## config.mk

```make
export PLATFORM = ihp-sg13g2
export DESIGN_NAME = pad_streamer
export DESIGN_NICKNAME = d
export VERILOG_FILES = /design/src/rtl/pad_streamer.sv
export SDC_FILE = /design/constraint.sdc
export NUM_CORES = 1
export LEC_CHECK = 0
export BUFFER_PORTS_ARGS = -buffer_cell sg13g2_buf_2
export CORE_AREA = 20 20 187 206
export DETAILED_ROUTE_END_ITERATION = 6
export DIE_AREA = 0 0 207 226
export PLACE_DENSITY_LB_ADDON = 0.25
export SLEW_MARGIN = 10
export SYNTH_ARGS = -nofsm -noshare
export SYNTH_HDL_FRONTEND = slang
export SYNTH_SLANG_ARGS = --single-unit
```

## constraint.sdc

```tcl
create_clock -name clk -period 6.2 [get_ports clk]
set_input_delay 0.62 -clock clk [delete_from_list [all_inputs] [get_ports clk]]
set_output_delay 0.62 -clock clk [all_outputs]
set_load 0.02 [all_outputs]
```

## src/rtl/pad_streamer.sv

```systemverilog
// ---------------------------------------------------------------------------
// pad_streamer
//
// Purpose:
//   Upstream feeder for conv_top. Takes an unpadded raster of activation beats
//   over a valid/ready stream and emits the raster with a one-pixel zero
//   border on all four sides, cfg_ci_groups beats per pixel position.
//   Scan order: grp innermost, then col, then row.
//
// Optional feature (macro PAD_STREAMER_FLUSH_EN):
//   When defined, the final padded beat is followed by 2*(W+2)*G+4 zero beats
//   that drain the conv_top line buffers before done is raised.
//   When undefined, the FLUSH state and its counter do not exist.
//
// Ports:
//   clk, rst_n         clock, asynchronous active-low reset
//   cfg_img_width      unpadded width W   (latched on accepted start)
//   cfg_img_height     unpadded height H  (latched on accepted start)
//   cfg_ci_groups      beats per pixel position (latched on accepted start)
//   start              begin a frame; only sampled in IDLE while not busy
//   busy               frame in progress
//   done               one-cycle pulse after the final output beat
//   err_last           sticky: s_last misplaced; cleared by reset or start
//   s_data/s_valid/s_ready/s_last   input stream
//   m_data/m_valid/m_last           registered output stream (pixel_in*)
//   dbg_state          current FSM state, for checkers
//
// Handshake: an input beat transfers on a rising edge where s_valid and
// s_ready are both high. s_ready depends only on state and counters (never on
// s_valid); it is high exactly at interior positions during SCAN. The output
// side has no back-pressure: m_valid marks a beat on every cycle it is high.
// ---------------------------------------------------------------------------
module pad_streamer #(
    parameter int DATA_W = 64,
    parameter int DIM_W  = 16
) (
    input  logic              clk,
    input  logic              rst_n,
    input  logic [DIM_W-1:0]  cfg_img_width,
    input  logic [DIM_W-1:0]  cfg_img_height,
    input  logic [9:0]        cfg_ci_groups,
    input  logic              start,
    output logic              busy,
    output logic              done,
    output logic              err_last,
    input  logic [DATA_W-1:0] s_data,
    input  logic              s_valid,
    output logic              s_ready,
    input  logic              s_last,
    output logic [DATA_W-1:0] m_data,
    output logic              m_valid,
    output logic              m_last,
    output logic [1:0]        dbg_state
);

`ifdef PAD_STREAMER_FLUSH_EN
    typedef enum logic [1:0] {IDLE = 2'd0, SCAN = 2'd1, FLUSH = 2'd2} state_t;
    localparam int FL_W = DIM_W + 12;
`else
    typedef enum logic [1:0] {IDLE = 2'd0, SCAN = 2'd1} state_t;
`endif

    state_t           state;
    logic [DIM_W-1:0] w_q, h_q;
    logic [9:0]       g_q;
    logic [DIM_W-1:0] row, col;
    logic [9:0]       grp;

    logic [DIM_W-1:0] w_end, h_end;
    logic [9:0]       g_end;
    logic             is_pad, grp_wrap, col_wrap, at_final, at_last_in;
    logic             accept, advance, degenerate;

    assign w_end = w_q + 1'b1;
    assign h_end = h_q + 1'b1;
    assign g_end = g_q - 1'b1;

    assign is_pad     = (row == '0) || (row == h_end) || (col == '0) || (col == w_end);
    assign grp_wrap   = (grp == g_end);
    assign col_wrap   = (col == w_end);
    assign at_final   = (row == h_end) && col_wrap && grp_wrap;
    // The last unpadded beat sits at the bottom-right interior pixel, last group.
    assign at_last_in = (row == h_q) && (col == w_q) && grp_wrap;

    assign s_ready = (state == SCAN) && !is_pad;
    assign accept  = s_valid && s_ready;
    // Pad positions never stall; interior positions wait for input.
    assign advance = (state == SCAN) && (is_pad || s_valid);

    assign degenerate = (cfg_img_width == '0) || (cfg_img_height == '0) ||
                        (cfg_ci_groups == '0);
    assign dbg_state  = state;

`ifdef PAD_STREAMER_FLUSH_EN
    logic [FL_W-1:0] fl_cnt, fl_end, fl_len_c;
    // Index of the final flush beat: 2*(W+2)*G + 4 beats, counted from 0.
    assign fl_len_c = (((FL_W'(cfg_img_width) + FL_W'(2)) * FL_W'(cfg_ci_groups)) << 1)
                      + FL_W'(3);
`endif

    always_ff @(posedge clk or negedge rst_n) begin
        if (!rst_n) begin
            state    <= IDLE;
            w_q      <= '0;
            h_q      <= '0;
            g_q      <= '0;
            row      <= '0;
            col      <= '0;
            grp      <= '0;
            busy     <= 1'b0;
            done     <= 1'b0;
            err_last <= 1'b0;
            m_data   <= '0;
            m_valid  <= 1'b0;
            m_last   <= 1'b0;
`ifdef PAD_STREAMER_FLUSH_EN
            fl_cnt   <= '0;
            fl_end   <= '0;
`endif
        end else begin
            done <= 1'b0;
            case (state)
                IDLE: begin
                    m_valid <= 1'b0;
                    m_last  <= 1'b0;
                    m_data  <= '0;
                    if (busy) begin
                        // Wrap-up cycle after the final output beat.
                        busy <= 1'b0;
                        done <= 1'b1;
                    end else if (start) begin
                        w_q      <= cfg_img_width;
                        h_q      <= cfg_img_height;
                        g_q      <= cfg_ci_groups;
                        row      <= '0;
                        col      <= '0;
                        grp      <= '0;
                        err_last <= 1'b0;
`ifdef PAD_STREAMER_FLUSH_EN
                        fl_cnt   <= '0;
                        fl_end   <= fl_len_c;
`endif
                        if (degenerate) begin
                            done <= 1'b1;
                        end else begin
                            busy  <= 1'b1;
                            state <= SCAN;
                        end
                    end
                end

                SCAN: begin
                    m_valid <= advance;
                    m_last  <= advance && at_final;
                    m_data  <= accept ? s_data : '0;
                    if (accept && (s_last != at_last_in)) begin
                        err_last <= 1'b1;
                    end
                    if (advance) begin
                        if (grp_wrap) begin
                            grp <= '0;
                            if (col_wrap) begin
                                col <= '0;
                                row <= row + 1'b1;
                            end else begin
                                col <= col + 1'b1;
                            end
                        end else begin
                            grp <= grp + 1'b1;
                        end
                        if (at_final) begin
`ifdef PAD_STREAMER_FLUSH_EN
                            state <= FLUSH;
`else
                            state <= IDLE;
`endif
                        end
                    end
                end

`ifdef PAD_STREAMER_FLUSH_EN
                FLUSH: begin
                    m_valid <= 1'b1;
                    m_last  <= 1'b0;
                    m_data  <= '0;
                    if (fl_cnt == fl_end) begin
                        state <= IDLE;
                    end else begin
                        fl_cnt <= fl_cnt + 1'b1;
                    end
                end
`endif

                default: begin
                    state   <= IDLE;
                    m_valid <= 1'b0;
                    m_last  <= 1'b0;
                    m_data  <= '0;
                end
            endcase
        end
    end

endmodule
```

==> impl_summary.md, run 1 <==
Status
The run finished, with violations left. The checks that failed: fanout limit.

Route
The per-cell via count in the routed design is 6.30. The routed layout has 6928 vias. In the routed design, unresolved DRC markers number 0. Wires add up to 32500 um. The antenna violation net count after detailed routing is 0. Before antenna repair, the detailed router went through 4 iterations. The mean routed wirelength per cell is 29.6 um. The violation count after the first detailed-routing iteration is 350.

Synthesis
The post-synthesis cell type count is 38. The share of Yosys cell area claimed by the top area cell type is 49.1%. The post-synthesis instance total is around 890. Summing the sequential cell areas from Yosys gives approximately 50% of the chip area. The mapped netlist covers 0.0154 mm2. The number of storage elements in the synthesis netlist is 154. By area the synthesized netlist is led by dfrbpq_1, mux2_1, and2_1. For this run, the number of Yosys warnings is 1.

The most area-hungry cell type in the Yosys netlist is dfrbpq_1. The average instance in the mapped netlist occupies between 15 and 20 um2. The most used flip-flop cell after synthesis is dfrbpq_1. The number of nets handed over by synthesis was 1002.

Timing
Setup violations remaining at the end of the flow were counted as 0. The count of final max-slew check failures is 0. The measured slew at the worst slew-check pin is 0.352 ns. The highest attainable clock frequency is roughly 350 MHz. The worst path uses between 40% and 50% of the clock period.

The setup skew after layout is 0.0121 ns. The number of max-fanout violations in the final report came to 1. Setup repair after global routing left no endpoint under its margin. The final setup TNS is 0 ns.

The final-report hold violation count is 0. The worst setup margin is 3.31 ns. The headroom to the max-slew limit is 86.0%. Subtracting the final worst setup slack from the clock period gives 2.89 ns.

CTS
The count of buffers added by post-CTS timing repair for setup is 0. In this run the deepest clock path goes through 3 buffers. Post-CTS repair changed the size of 0 cells. The number of CTS-inserted buffers is 49.

The H-tree generated during clock tree synthesis spans 5 levels. The clock reaches the later pin of the worst-skew pair after 0.38 ns. TritonCTS built the clock tree. After clock tree synthesis, the clock-pin slew on the worst setup and hold paths is 0.02 ns. The clock root buffer is buf_8. CTS saw 154 sinks.

The hold buffer count at CTS is 0.

Worst setup path
The cell count of the worst reg-to-reg path is 12. Across all register-to-register paths, the minimum setup slack is ~3.6 ns. The worst-path maximum fanout is 6. The critical path class is reg -> out. Data on the critical path arrives at its endpoint at 2.27 ns. Data on the critical path is required at its endpoint by between 5 and 6 ns.

The capture instance of the worst register-to-register path is m_data[32]. The category of the worst setup path capture point is an output pin. The endpoint of the worst setup timing path is s_ready. The startpoint of the worst setup timing path is w_q[6]. The critical path startpoint category is a register. The origin of the critical flop-to-flop path is w_q[6].

Floorplanning
The die is 207 um wide. The count of pins on the block boundary is approximately 180. The floorplan core area is 0.0302 mm2. The die covers 0.0468 mm2. The vertical die dimension is between 200 and 250 um. The initialized floorplan defines 48 standard-cell rows. The number of tapcells is 0. The starting density of the core is between 50% and 60%.

Pwr
The internal power of the cells totals 2.18 mW. The power dissipated by switching net loads is 0.425 mW. In this run, flip-flops and latches consume 52.6% of the power.

For this design the ratio of total power to cell area is 145 mW/mm2. Of the total power, the clock network draws between 40% and 50%. The analysis attributes to cell leakage a power of approximately 900 nW. In this run switching power makes up 16.3% of total power. The relative contribution of combinational cells to total power is 4.8%. Across the VDD grid, the largest voltage drop is 0.00228 V.

Finish
The count of nets after finishing is 1206. The synthesis-to-layout area growth is 16.8%. The number of antenna diodes in the final layout is 0. The post-route netlist has 22.3% of its cells at a drive strength greater than 1.

GRT
Entering global routing, the biggest net connects 17 pins. The via count of the first global-routing pass is 6813. The wire length of the first global-routing pass is 48800 um. The initial antenna violation count is 0.

Across every metal layer, demand over resource in global routing totals 9.16%. Summed over all layers, the global routing overflow is 0.

Placement
The weighted congestion reported at the end of routability-driven placement is around 0.53. The wire-length estimate of the detail-placed layout is about 25000 um. The number of buffers added on ports is roughly 180. Before CTS, the worst setup slack after placement is ~3.6 ns.

Min path
In this run the worst hold path is classified as reg -> reg.

Run
The tool flagged a number of max-cap violations equal to 0.
[cells in the mapped netlist (23+ instances only)]
cell and n:
inv_1 26, nand2b_1 26, dfrbpq_1 154, nand2_1 47, buf_2 23, nor2_1 46
mux2_1 48, a21oi_1 28, buf_1 51, o21ai_1 69, nor4_1 30, xnor2_1 27
and2_1 89, nand3_1 44, nand4_1 35
[area by class of cell]
type                            count  area (um2)
Sequential cell                   154        7540
Timing Repair Buffer              251        2150
Multi-Input combinational cell    612        6560
Clock inverter                      6        32.7
Fill cell                        1551       12300
Tie cell                            1        7.26
Inverter                           26         142
Clock buffer                       49        1500
[state kept, by name, indices dropped and copies added (netlist names)]
signal     count
dbg_state      1
h_q           16
m_last         1
w_q           16
busy           1
grp           10
col           16
done           1
row           16
m_data        64
g_q           10
m_valid        1
err_last       1
[power groups by stage]
| stage | clock network [mW] | logic, mW | registers [mW] |
|---|---|---|---|
| after global placement | 0 | 0.124 | 1.38 |
| after global routing | 1.17 | 0.137 | 1.37 |
| final | 1.11 | 0.126 | 1.37 |
| after detailed placement | 0 | 0.127 | 1.38 |
| after CTS | 1.12 | 0.127 | 1.37 |
| after floorplan | 0 | 0.0542 | 1.39 |
[through the flow]
step | power [mW] | utilization (%) | std cells | hold slack [ns] | instance area, um2
5_1_grt | 2.68 | 59.4 | 1099 | 0.306 | 17900
2_1_floorplan | 1.44 | - | 891 | 0.294 | 15400
6_report | 2.61 | 59.4 | 1099 | 0.297 | 17900
4_1_cts | 2.62 | 59.4 | 1099 | 0.302 | 17900
3_3_place_gp | 1.51 | 54.3 | 1044 | 0.290 | 16400
3_5_place_dp | 1.51 | 54.3 | 1044 | 0.305 | 16400
[layout by cell type, fill, tap and decap left out, types with 9 or more instances in the layout]
| master | Yosys | final |
|---|---|---|
| nor2b_1 | 11 | 11 |
| and4_1 | 10 | 10 |
| nand4_1 | 35 | 35 |
| dfrbpq_1 | 154 | 154 |
| xor2_1 | 13 | 13 |
| nand3_1 | 44 | 44 |
| buf_1 | 51 | 70 |
| inv_1 | 26 | 32 |
| nor4_1 | 30 | 30 |
| nand2b_1 | 26 | 26 |
| nor2_1 | 46 | 46 |
| nor3_1 | 13 | 13 |
| nand3b_1 | 9 | 9 |
| nand2_1 | 47 | 47 |
| buf_8 | 13 | 33 |
| and3_1 | 9 | 9 |
| mux2_1 | 48 | 48 |
| xnor2_1 | 27 | 27 |
| o21ai_1 | 69 | 69 |
| buf_2 | 23 | 181 |
| buf_16 | 2 | 16 |
| a21o_1 | 13 | 13 |
| a21oi_1 | 28 | 28 |
| or4_1 | 13 | 13 |
| and2_1 | 89 | 89 |
[metal layers]
metal,track usage [%],up-vias,routed length [um]
Metal5,0,-,0
Metal4,0.160,0,1080
Metal3,13.4,171,13500
Metal2,24.2,3157,18000
Metal1,-,3600,-
[critical path, stage by stage (launching register included)]
cell,delay [ns]
dfrbpq_1,0.24
nand4_1,0.29
nor4_1,0.23
mux2_1,0.22
nor4_2,0.14
nand4_1,0.28
o21ai_1,0.30
nor2b_2,0.08
buf_2,0.12
[kinds of logic (layout without fill, tap and decap cells)]
group                  Yosys count  count (layout)  share of synthesized area [%]
AO/OA/AOI/OAI                  124             124                           8.01
XOR/XNOR                        40              40                           3.78
buffers and inverters          124             332                           8.13
flip-flops                     154             154                           49.1
multiplexers                    48              48                           5.67
other                            1               1                         0.0473
AND/OR/NAND/NOR                400             400                           25.2
[how the worst min path moves through the flow]
stage	start	end	slack, ns	cells past startpoint
floorplan	grp[3]	grp[3]	0.29	2
global placement	busy	done	0.29	2
detailed placement	busy	done	0.30	2
CTS	busy	done	0.30	2
global route	busy	done	0.31	2
finish	busy	done	0.30	2
Power figures use the tool's default switching activity.
==> run 2: changes to the inputs <==
--- a/config.mk
+++ b/config.mk
@@ -5,10 +5,11 @@
 export SDC_FILE = /design/constraint.sdc
 export NUM_CORES = 1
 export LEC_CHECK = 0
+export ABC_AREA = 1
 export BUFFER_PORTS_ARGS = -buffer_cell sg13g2_buf_2
-export CORE_AREA = 20 20 187 206
+export CORE_AREA = 20 20 182 201
 export DETAILED_ROUTE_END_ITERATION = 6
-export DIE_AREA = 0 0 207 226
+export DIE_AREA = 0 0 202 221
 export PLACE_DENSITY_LB_ADDON = 0.25
 export SLEW_MARGIN = 10
 export SYNTH_ARGS = -nofsm -noshare
==> constraint.sdc (replaced) <==
create_clock -name clk -period 2.4 [get_ports clk]
set_input_delay 0.24 -clock clk [delete_from_list [all_inputs] [get_ports clk]]
set_output_delay 0.24 -clock clk [all_outputs]
set_load 0.02 [all_outputs]
==> impl_summary.md, run 2 <==
CTS
TritonCTS built the clock tree. The cell sitting at the root of the clock tree is a buf_8. The number of clock sinks came to 154 (unchanged). The number of H-tree branching levels came to 5 (unchanged). The number of buffers on the longest clock path is 3 (unchanged). The number of CTS-inserted buffers is 49 (unchanged).

The clock latency on the worst-skew pair is 0.38 ns (about the same). The clock slew at the register clock pins of the worst setup and hold paths was 0.03 ns (about the same).

Route
The antenna violation net count after detailed routing came to 0 (unchanged). The number of vias in the routed layout was 6780 (-2.1%). The total iterations of the first detailed-routing run is 4 (unchanged). The number of remaining DRC errors is 0 (unchanged).

The total detailed-routing wirelength is 30700 um (-5.6%). The violation count after the first detailed-routing iteration is 294 (-16%). The per-cell via count in the routed design was 5.75 (-8.9%).

The mean routed wirelength per cell is 26.0 um (-12%).

Timing
The time the worst path needs with I/O delays and setup is 2.35 ns. The highest attainable clock frequency is 425 MHz. Setup repair after global routing could not meet its margin everywhere. The worst hold slack across all endpoints is 0.0244 ns (-0.273 ns). The final-report hold violation count came to 0 (unchanged).

The setup skew after layout is 0.0230 ns (+0.0108 ns). The worst setup margin was 0.0480 ns (-3.26 ns). The number of max-fanout violations in the final report is 1 (unchanged). The setup-violating endpoint count in the final report is 0 (unchanged). After layout, the worst path uses 98.0% of the clock period. The headroom to the max-slew limit is 88.3% (+2.3 points). The count of final max-slew check failures is 0 (unchanged). The measured slew at the worst slew-check pin is 0.294 ns (-0.0579 ns).

Synthesis
The most frequently used cell type in the post-synthesis netlist is dfrbpq_1. The largest total area in the synthesized netlist belongs to dfrbpq_1. The share of Yosys cell area claimed by the top area cell type is 53.6% (+4.4 points).

For this run, the leading register cell type out of synthesis is dfrbpq_1. After synthesis, the cell types taking the most area are dfrbpq_1, nand2_1, nor2b_1. The netlist area before placement is 0.0141 mm2 (-8.3%).

The yosys synthesis warning count came to 1 (unchanged). The post-synthesis sequential area ratio came to 53.6% (+4.4 points). The post-synthesis instance total came to 847 (-4.9%). The net count after synthesis is 958 (-4.4%).

The number of storage elements in the synthesis netlist is 154 (unchanged). Sorting the synthesized cells by how often they occur yields dfrbpq_1, nand2_1, nor2b_1. The post-synthesis cell type count was 32 (-16%). The mean cell area of the mapped netlist was 16.6 um2 (-3.5%).

Floorplanning
The number of tapcells is 0 (unchanged). The starting density of the core was 49.0% (-1.8 points). The area of the die is 0.0446 mm2 (-4.6%). The count of pins on the block boundary is 183 (unchanged). The horizontal extent of the die is 202 um (-2.4%). The floorplan core area is 0.0287 mm2 (-4.9%).

The vertical die dimension is 221 um (-2.2%). The total number of placement rows is 47 (-2.1%).

Worst setup path
The most frequent cell on the critical path is nor3_2. The delay contributed by the slowest stage of the critical path came to 0.21 ns (-0.09 ns). The setup slack of the worst register-to-register path was 0.09 ns (-3.49 ns). The data arrival time at the worst-slack endpoint came to 2.11 ns (-0.16 ns).

The top cell family by delay on the critical path is simple AND/OR/NAND/NOR gates. The worst-path maximum fanout is 5 (-1). The data required time of the worst path was 2.16 ns (-3.42 ns). STA classifies the critical path endpoint as an output pin. The critical path startpoint category is a register. The critical path buffer and inverter count was 1 (unchanged). The cell count of the worst reg-to-reg path is 15 (+3). In this run the critical register-to-register path is launched from h_q[0]. In this run the critical register-to-register path is captured at m_data[23]. The critical path class is reg -> out. The number of stages on the worst setup path is 12 (+4). The critical path goes through nand2_2 > nor3_2 > nand4_1 > nor3_2 > nand3_1 > nor3_2 > nand3_1 > nand3_1 > nor2_2 > nor3_2 > nor2b_2 > buf_8.

The slowest library cell on the worst path is dfrbpq_2.

GRT
The maximum number of pins on one net before global-route repair was 17 (unchanged). The overflow left after global routing is 0 (unchanged). The wire length of the first global-routing pass is 45500 um (-6.9%).

The initial antenna violation count is 0 (unchanged). The total global routing track utilization is 8.80% (-0.36 points). The via count of the first global-routing pass is 6701 (-1.6%).

Status
The checks that failed: fanout limit. The run finished, with violations left.

Pwr
The power consumption was 9.77 mW (+270%). The part of the power in registers is 48.5% (-4.1 points). The power dissipated by switching net loads was 2.42 mW (+470%). The areal power density over the cells is 536 mW/mm2 (+270%).

The switching part of the total came to 24.7% (+8.5 points). The static power due to leakage is 797 nW (-11%). The relative contribution of combinational cells to total power is 22.3% (+18 points).

The maximum vdd ir drop is 0.0193 V (+750%). The internal power is 7.35 mW (+240%). The clock network fraction of total power came to 29.2% (-13 points).

Placement
The total placed cells including tap cells is 1063 (+1.8%). The post-DP HPWL is 23300 um (-8.5%). The pre-CTS worst setup slack came to 0.0673 ns (-3.49 ns). The weighted congestion reported at the end of routability-driven placement came to 0.564 (+7.0%). The number of buffers added on ports was 181 (unchanged).

Finish
The number of diodes added for antenna fixing was 0 (unchanged). The count of fill cells added during filler insertion is 1418 (-8.6%). In the layout the commonest cells are buf_2, dfrbpq_1, nand2_1.

The utilization after layout is 63.4% (+4.0 points). The flip-flop count of the largest register after layout is 64 (unchanged). The final cell count without fillers is 1180 (+7.4%).

m_data holds more flip-flops than any other register. The count of nets after finishing came to 1287 (+6.7%). The synthesis-to-layout area growth is 29.3%. The most frequent standard cell in the layout excluding fill and tap cells is buf_2. The fraction of final layout cells with drive strength greater than 1 is 23.8% (+1.5 points).

Min path
The number of cells traversed by the worst hold path was 2 (unchanged). The tightest min-delay check is of the in -> reg type. The path with the worst hold slack has its endpoint at m_data[4]. The hold path startpoint is s_data[4].

Run
The max-capacitance violation count is 0 (unchanged).
run 2: worst max-delay path by stage:
stage,end,slack (ns),start
after floorplan,m_data[13],0.45,w_q[2]
after global placement,m_data[32],0.20,w_q[2]
final,s_ready,0.05,h_q[0]
after global routing,s_ready,-0.12,w_q[2]
after detailed placement,m_data[23],0.07,w_q[2]
after CTS,s_ready,0.02,w_q[0]
run 2: cell type report:
class / instances / area [um2] / area share (%)
clock buffers: 49 / 1500 / 8.26
tie cells: 1 / 7.26 / 0.0398
clock inverters: 6 / 32.7 / 0.179
repair buffers: 313 / 3000 / 16.5
multi-input cells: 583 / 5700 / 31.3
flip-flops and latches: 154 / 7550 / 41.4
inverters: 74 / 417 / 2.29
run 2: stage by stage:
step | area [um2] | TNS, ns
6_report | 18200 | 0
5_1_grt | 18200 | -1.78
4_1_cts | 17600 | 0
3_5_place_dp | 15800 | 0
3_3_place_gp | 15800 | 0
2_1_floorplan | 14100 | 0
run 2: timing repair:
item / CTS / global route
pin swaps: 1 / 12
endpoints found under the hold margin: 16 / 23
setup buffers: 1 / 22
hold buffers: 16 / 23
endpoints found under the setup margin: 1 / 69
gates resized for setup: 0 / 11
run 2: kinds of logic (layout without fill, tap and decap cells):
logic type / count (synthesis) / in the layout / share of synthesized area [%]
and+or+nand+nor: 430 / 430 / 26.7
DFF: 154 / 154 / 53.6
buffers and inverters: 109 / 442 / 6.00
AOI/OAI and AO/OA: 72 / 72 / 4.68
xor gates and xnor gates: 57 / 57 / 5.87
muxes: 24 / 24 / 3.09
other: 1 / 1 / 0.0515
run 2: power groups by stage:
stage	Clock, mW	Sequential, mW	Combinational [mW]
3_5_place_dp	0	4.77	2.06
3_3_place_gp	0	4.75	2.03
2_1_floorplan	0	4.78	1.39
6_report	2.85	4.73	2.18
5_1_grt	3.02	4.80	2.41
4_1_cts	2.89	4.74	2.09
run 2: per-layer routing:
metal   track usage (%)  wire, um
Metal3             12.6     11700
Metal4            0.181      1080
Metal5                0        14
Metal2             23.9     17900
==> run 3: changes to the inputs <==
--- a/config.mk
+++ b/config.mk
@@ -11,6 +11,7 @@
 export DETAILED_ROUTE_END_ITERATION = 6
 export DIE_AREA = 0 0 202 221
 export PLACE_DENSITY_LB_ADDON = 0.25
+export RECOVER_POWER = 25
 export SLEW_MARGIN = 10
 export SYNTH_ARGS = -nofsm -noshare
 export SYNTH_HDL_FRONTEND = slang
==> impl_summary.md, run 3 (same netlist as run 2, synthesis figures left out) <==
Floorplanning
The count of pins on the block boundary was 183 (unchanged). The horizontal extent of the die is 202 um (unchanged). The total number of placement rows came to 47 (unchanged). The area of the die is 0.0446 mm2 (unchanged). The number of tapcells is 0 (unchanged). The starting density of the core is 49.0% (unchanged). The vertical die dimension was 221 um (unchanged). The floorplan core area is 0.0287 mm2 (unchanged).

Worst setup path
The origin of the critical flop-to-flop path is h_q[0]. Walking the worst path, the cells encountered are nand2_2 > nor3_2 > nand4_1 > nor3_2 > nand3_1 > nor3_2 > nand3_1 > nand3_1 > nor2_2 > nor3_2 > nor2b_2 > buf_8. The worst setup path is captured at an output pin. For this design, the slowest cell found on the critical path is dfrbpq_2. The most frequent cell on the critical path is nor3_2.

The startpoint of the worst setup timing path is h_q[0]. The setup path with the least slack is of type reg -> out. The worst-path maximum fanout was 5 (unchanged).

The data required time of the worst path is 2.16 ns (about the same). The data arrival time at the worst-slack endpoint was 2.12 ns (about the same). The critical path startpoint category is a register. The delay contributed by the slowest stage of the critical path is 0.21 ns (about the same).

CTS
The number of CTS-inserted buffers is 49 (unchanged). CTS placed an instance of buf_8 at the clock tree root. The number of H-tree branching levels is 5 (unchanged). The number of buffers on the longest clock path was 3 (unchanged). The clock latency on the worst-skew pair is 0.38 ns (about the same).

TritonCTS built the clock tree. The number of clock sinks is 154 (unchanged). The clock slew at the register clock pins of the worst setup and hold paths came to 0.03 ns (about the same).

Placement
The post-DP HPWL is 23300 um (unchanged). The weighted congestion reported at the end of routability-driven placement is 0.564 (unchanged). The total placed cells including tap cells was 1063 (unchanged). The number of buffers added on ports was 181 (unchanged).

GRT
The wire length of the first global-routing pass came to 45500 um (unchanged). The total global routing track utilization is 8.80% (unchanged). The via count of the first global-routing pass was 6701 (unchanged). The maximum number of pins on one net before global-route repair was 17 (unchanged). The initial antenna violation count is 0 (unchanged). The overflow left after global routing is 0 (unchanged).

Timing
The post-route fraction of the period consumed by the critical path is 98.2% (+0.21 points). The count of final max-slew check failures is 0 (unchanged). The number of max-fanout violations in the final report was 1 (unchanged).

The measured slew at the worst slew-check pin is 0.294 ns (unchanged). The setup-violating endpoint count in the final report is 0 (unchanged). The final-report hold violation count is 0 (unchanged). The time the worst path needs with I/O delays and setup was 2.36 ns (+0.00499 ns). The setup skew after layout is 0.0230 ns (+0.00000860 ns). Setup repair after global routing could not meet its margin everywhere. The highest attainable clock frequency is 424 MHz (-0.21%). The headroom to the max-slew limit is 88.3% (unchanged).

Finish
In the layout the commonest cells are buf_2, dfrbpq_1, nand2_1. The synthesis-to-layout area growth came to 29.3% (about the same). The final cell count without fillers is 1180 (unchanged). The fraction of final layout cells with drive strength greater than 1 is 23.5% (-0.34 points). The utilization after layout is 63.3% (about the same).

The count of nets after finishing is 1287 (unchanged). The number of diodes added for antenna fixing was 0 (unchanged). More flip-flops sit in one register than any other, and that register is m_data. The flip-flop count of the largest register after layout is 64 (unchanged). The most frequent standard cell in the layout excluding fill and tap cells is buf_2.

Status
The checks that failed: fanout limit. The flow ran to the end, but the final reports show violations.

Route
The wire length on Metal3 is 11700 um (about the same). The per-cell via count in the routed design is 5.73 (-0.21%). The total Metal4 wirelength after detailed routing came to 1050 um (-3.0%). The antenna violation net count after detailed routing is 0 (unchanged). In this run the top signal layer used is Metal5. The number of vias in the routed layout was 6766 (-0.21%).

The total iterations of the first detailed-routing run was 4 (unchanged). The total detailed-routing wirelength is 30700 um (about the same). The number of remaining DRC errors came to 0 (unchanged). The violation count after the first detailed-routing iteration came to 293 (-0.34%).

The wire length on Metal2 is 17900 um (+0.16%). The mean routed wirelength per cell is 26.0 um (about the same).

Min path
The worst hold path belongs to the class in -> reg. The hold path startpoint is s_data[4].

Run
The max-capacitance violation count is 0 (unchanged).

Pwr
The maximum vdd ir drop is 0.0193 V (about the same). The static power due to leakage is 797 nW (about the same). The areal power density over the cells was 537 mW/mm2 (about the same).
==> run 3: worst max-delay path, delay by kind of cell, from the launching register on <==
family	cells	cell delay, ns
and+or+nand+nor	11	1.44
DFF	1	0.21
buffers and inverters	1	0.11
==> run 3: report_power, final <==
part	internal (mW)	total, mW	switching [mW]
Clock	1.98	2.85	0.872
Sequential	4.40	4.73	0.335
Combinational	0.970	2.18	1.21
==> run 3: worst paths after layout <==
path / cells past startpoint / slack (ns) / end
min in group asynchronous: 1 / 0.20 / err_last
max in group asynchronous: 5 / 1.29 / m_data[46]
hold reg to reg: 2 / 0.30 / err_last
setup / recovery: 12 / 0.04 / s_ready
hold / removal: 2 / 0.02 / m_data[4]
setup reg to reg: 15 / 0.09 / m_data[23]
==> run 3: layout make-up <==
type	count	area, um2
Clock buffer	49	1500
Tie cell	1	7.26
Clock inverter	6	32.7
Sequential cell	154	7550
Fill cell	1421	10500
Inverter	74	417
Multi-Input combinational cell	583	5700
Timing Repair Buffer	313	2990
==> run 3: routing by layer <==
layer   GRT usage (%)  vias up
Metal4          0.181        3
Metal3           12.6      163
Metal5              0        -
Metal2           23.9     3035
Metal1              -     3565
==> run 3: what timing repair did <==
| item | in CTS | in global routing |
|---|---|---|
| hold buffers | 16 | 23 |
| pin swaps | 1 | 12 |
| endpoints found under the hold margin | 16 | 23 |
| setup endpoints to repair | 1 | 69 |
| gates resized for setup | 0 | 11 |
| setup buffers | 1 | 22 |
==> run 3: per-stage QoR <==
| step | hold slack (ns) | TNS, ns | setup slack (ns) | power [mW] | area (um2) |
|---|---|---|---|---|---|
| after global placement | 0.279 | 0 | 0.198 | 6.78 | 15800 |
| after floorplan | 0.268 | 0 | 0.452 | 6.17 | 14100 |
| after global routing | -0.0239 | -1.78 | -0.122 | 10.2 | 18200 |
| after CTS | 0.000419 | 0 | 0.0188 | 9.72 | 17600 |
| final | 0.0244 | 0 | 0.0430 | 9.77 | 18200 |
| after detailed placement | 0.291 | 0 | 0.0673 | 6.82 | 15800 |
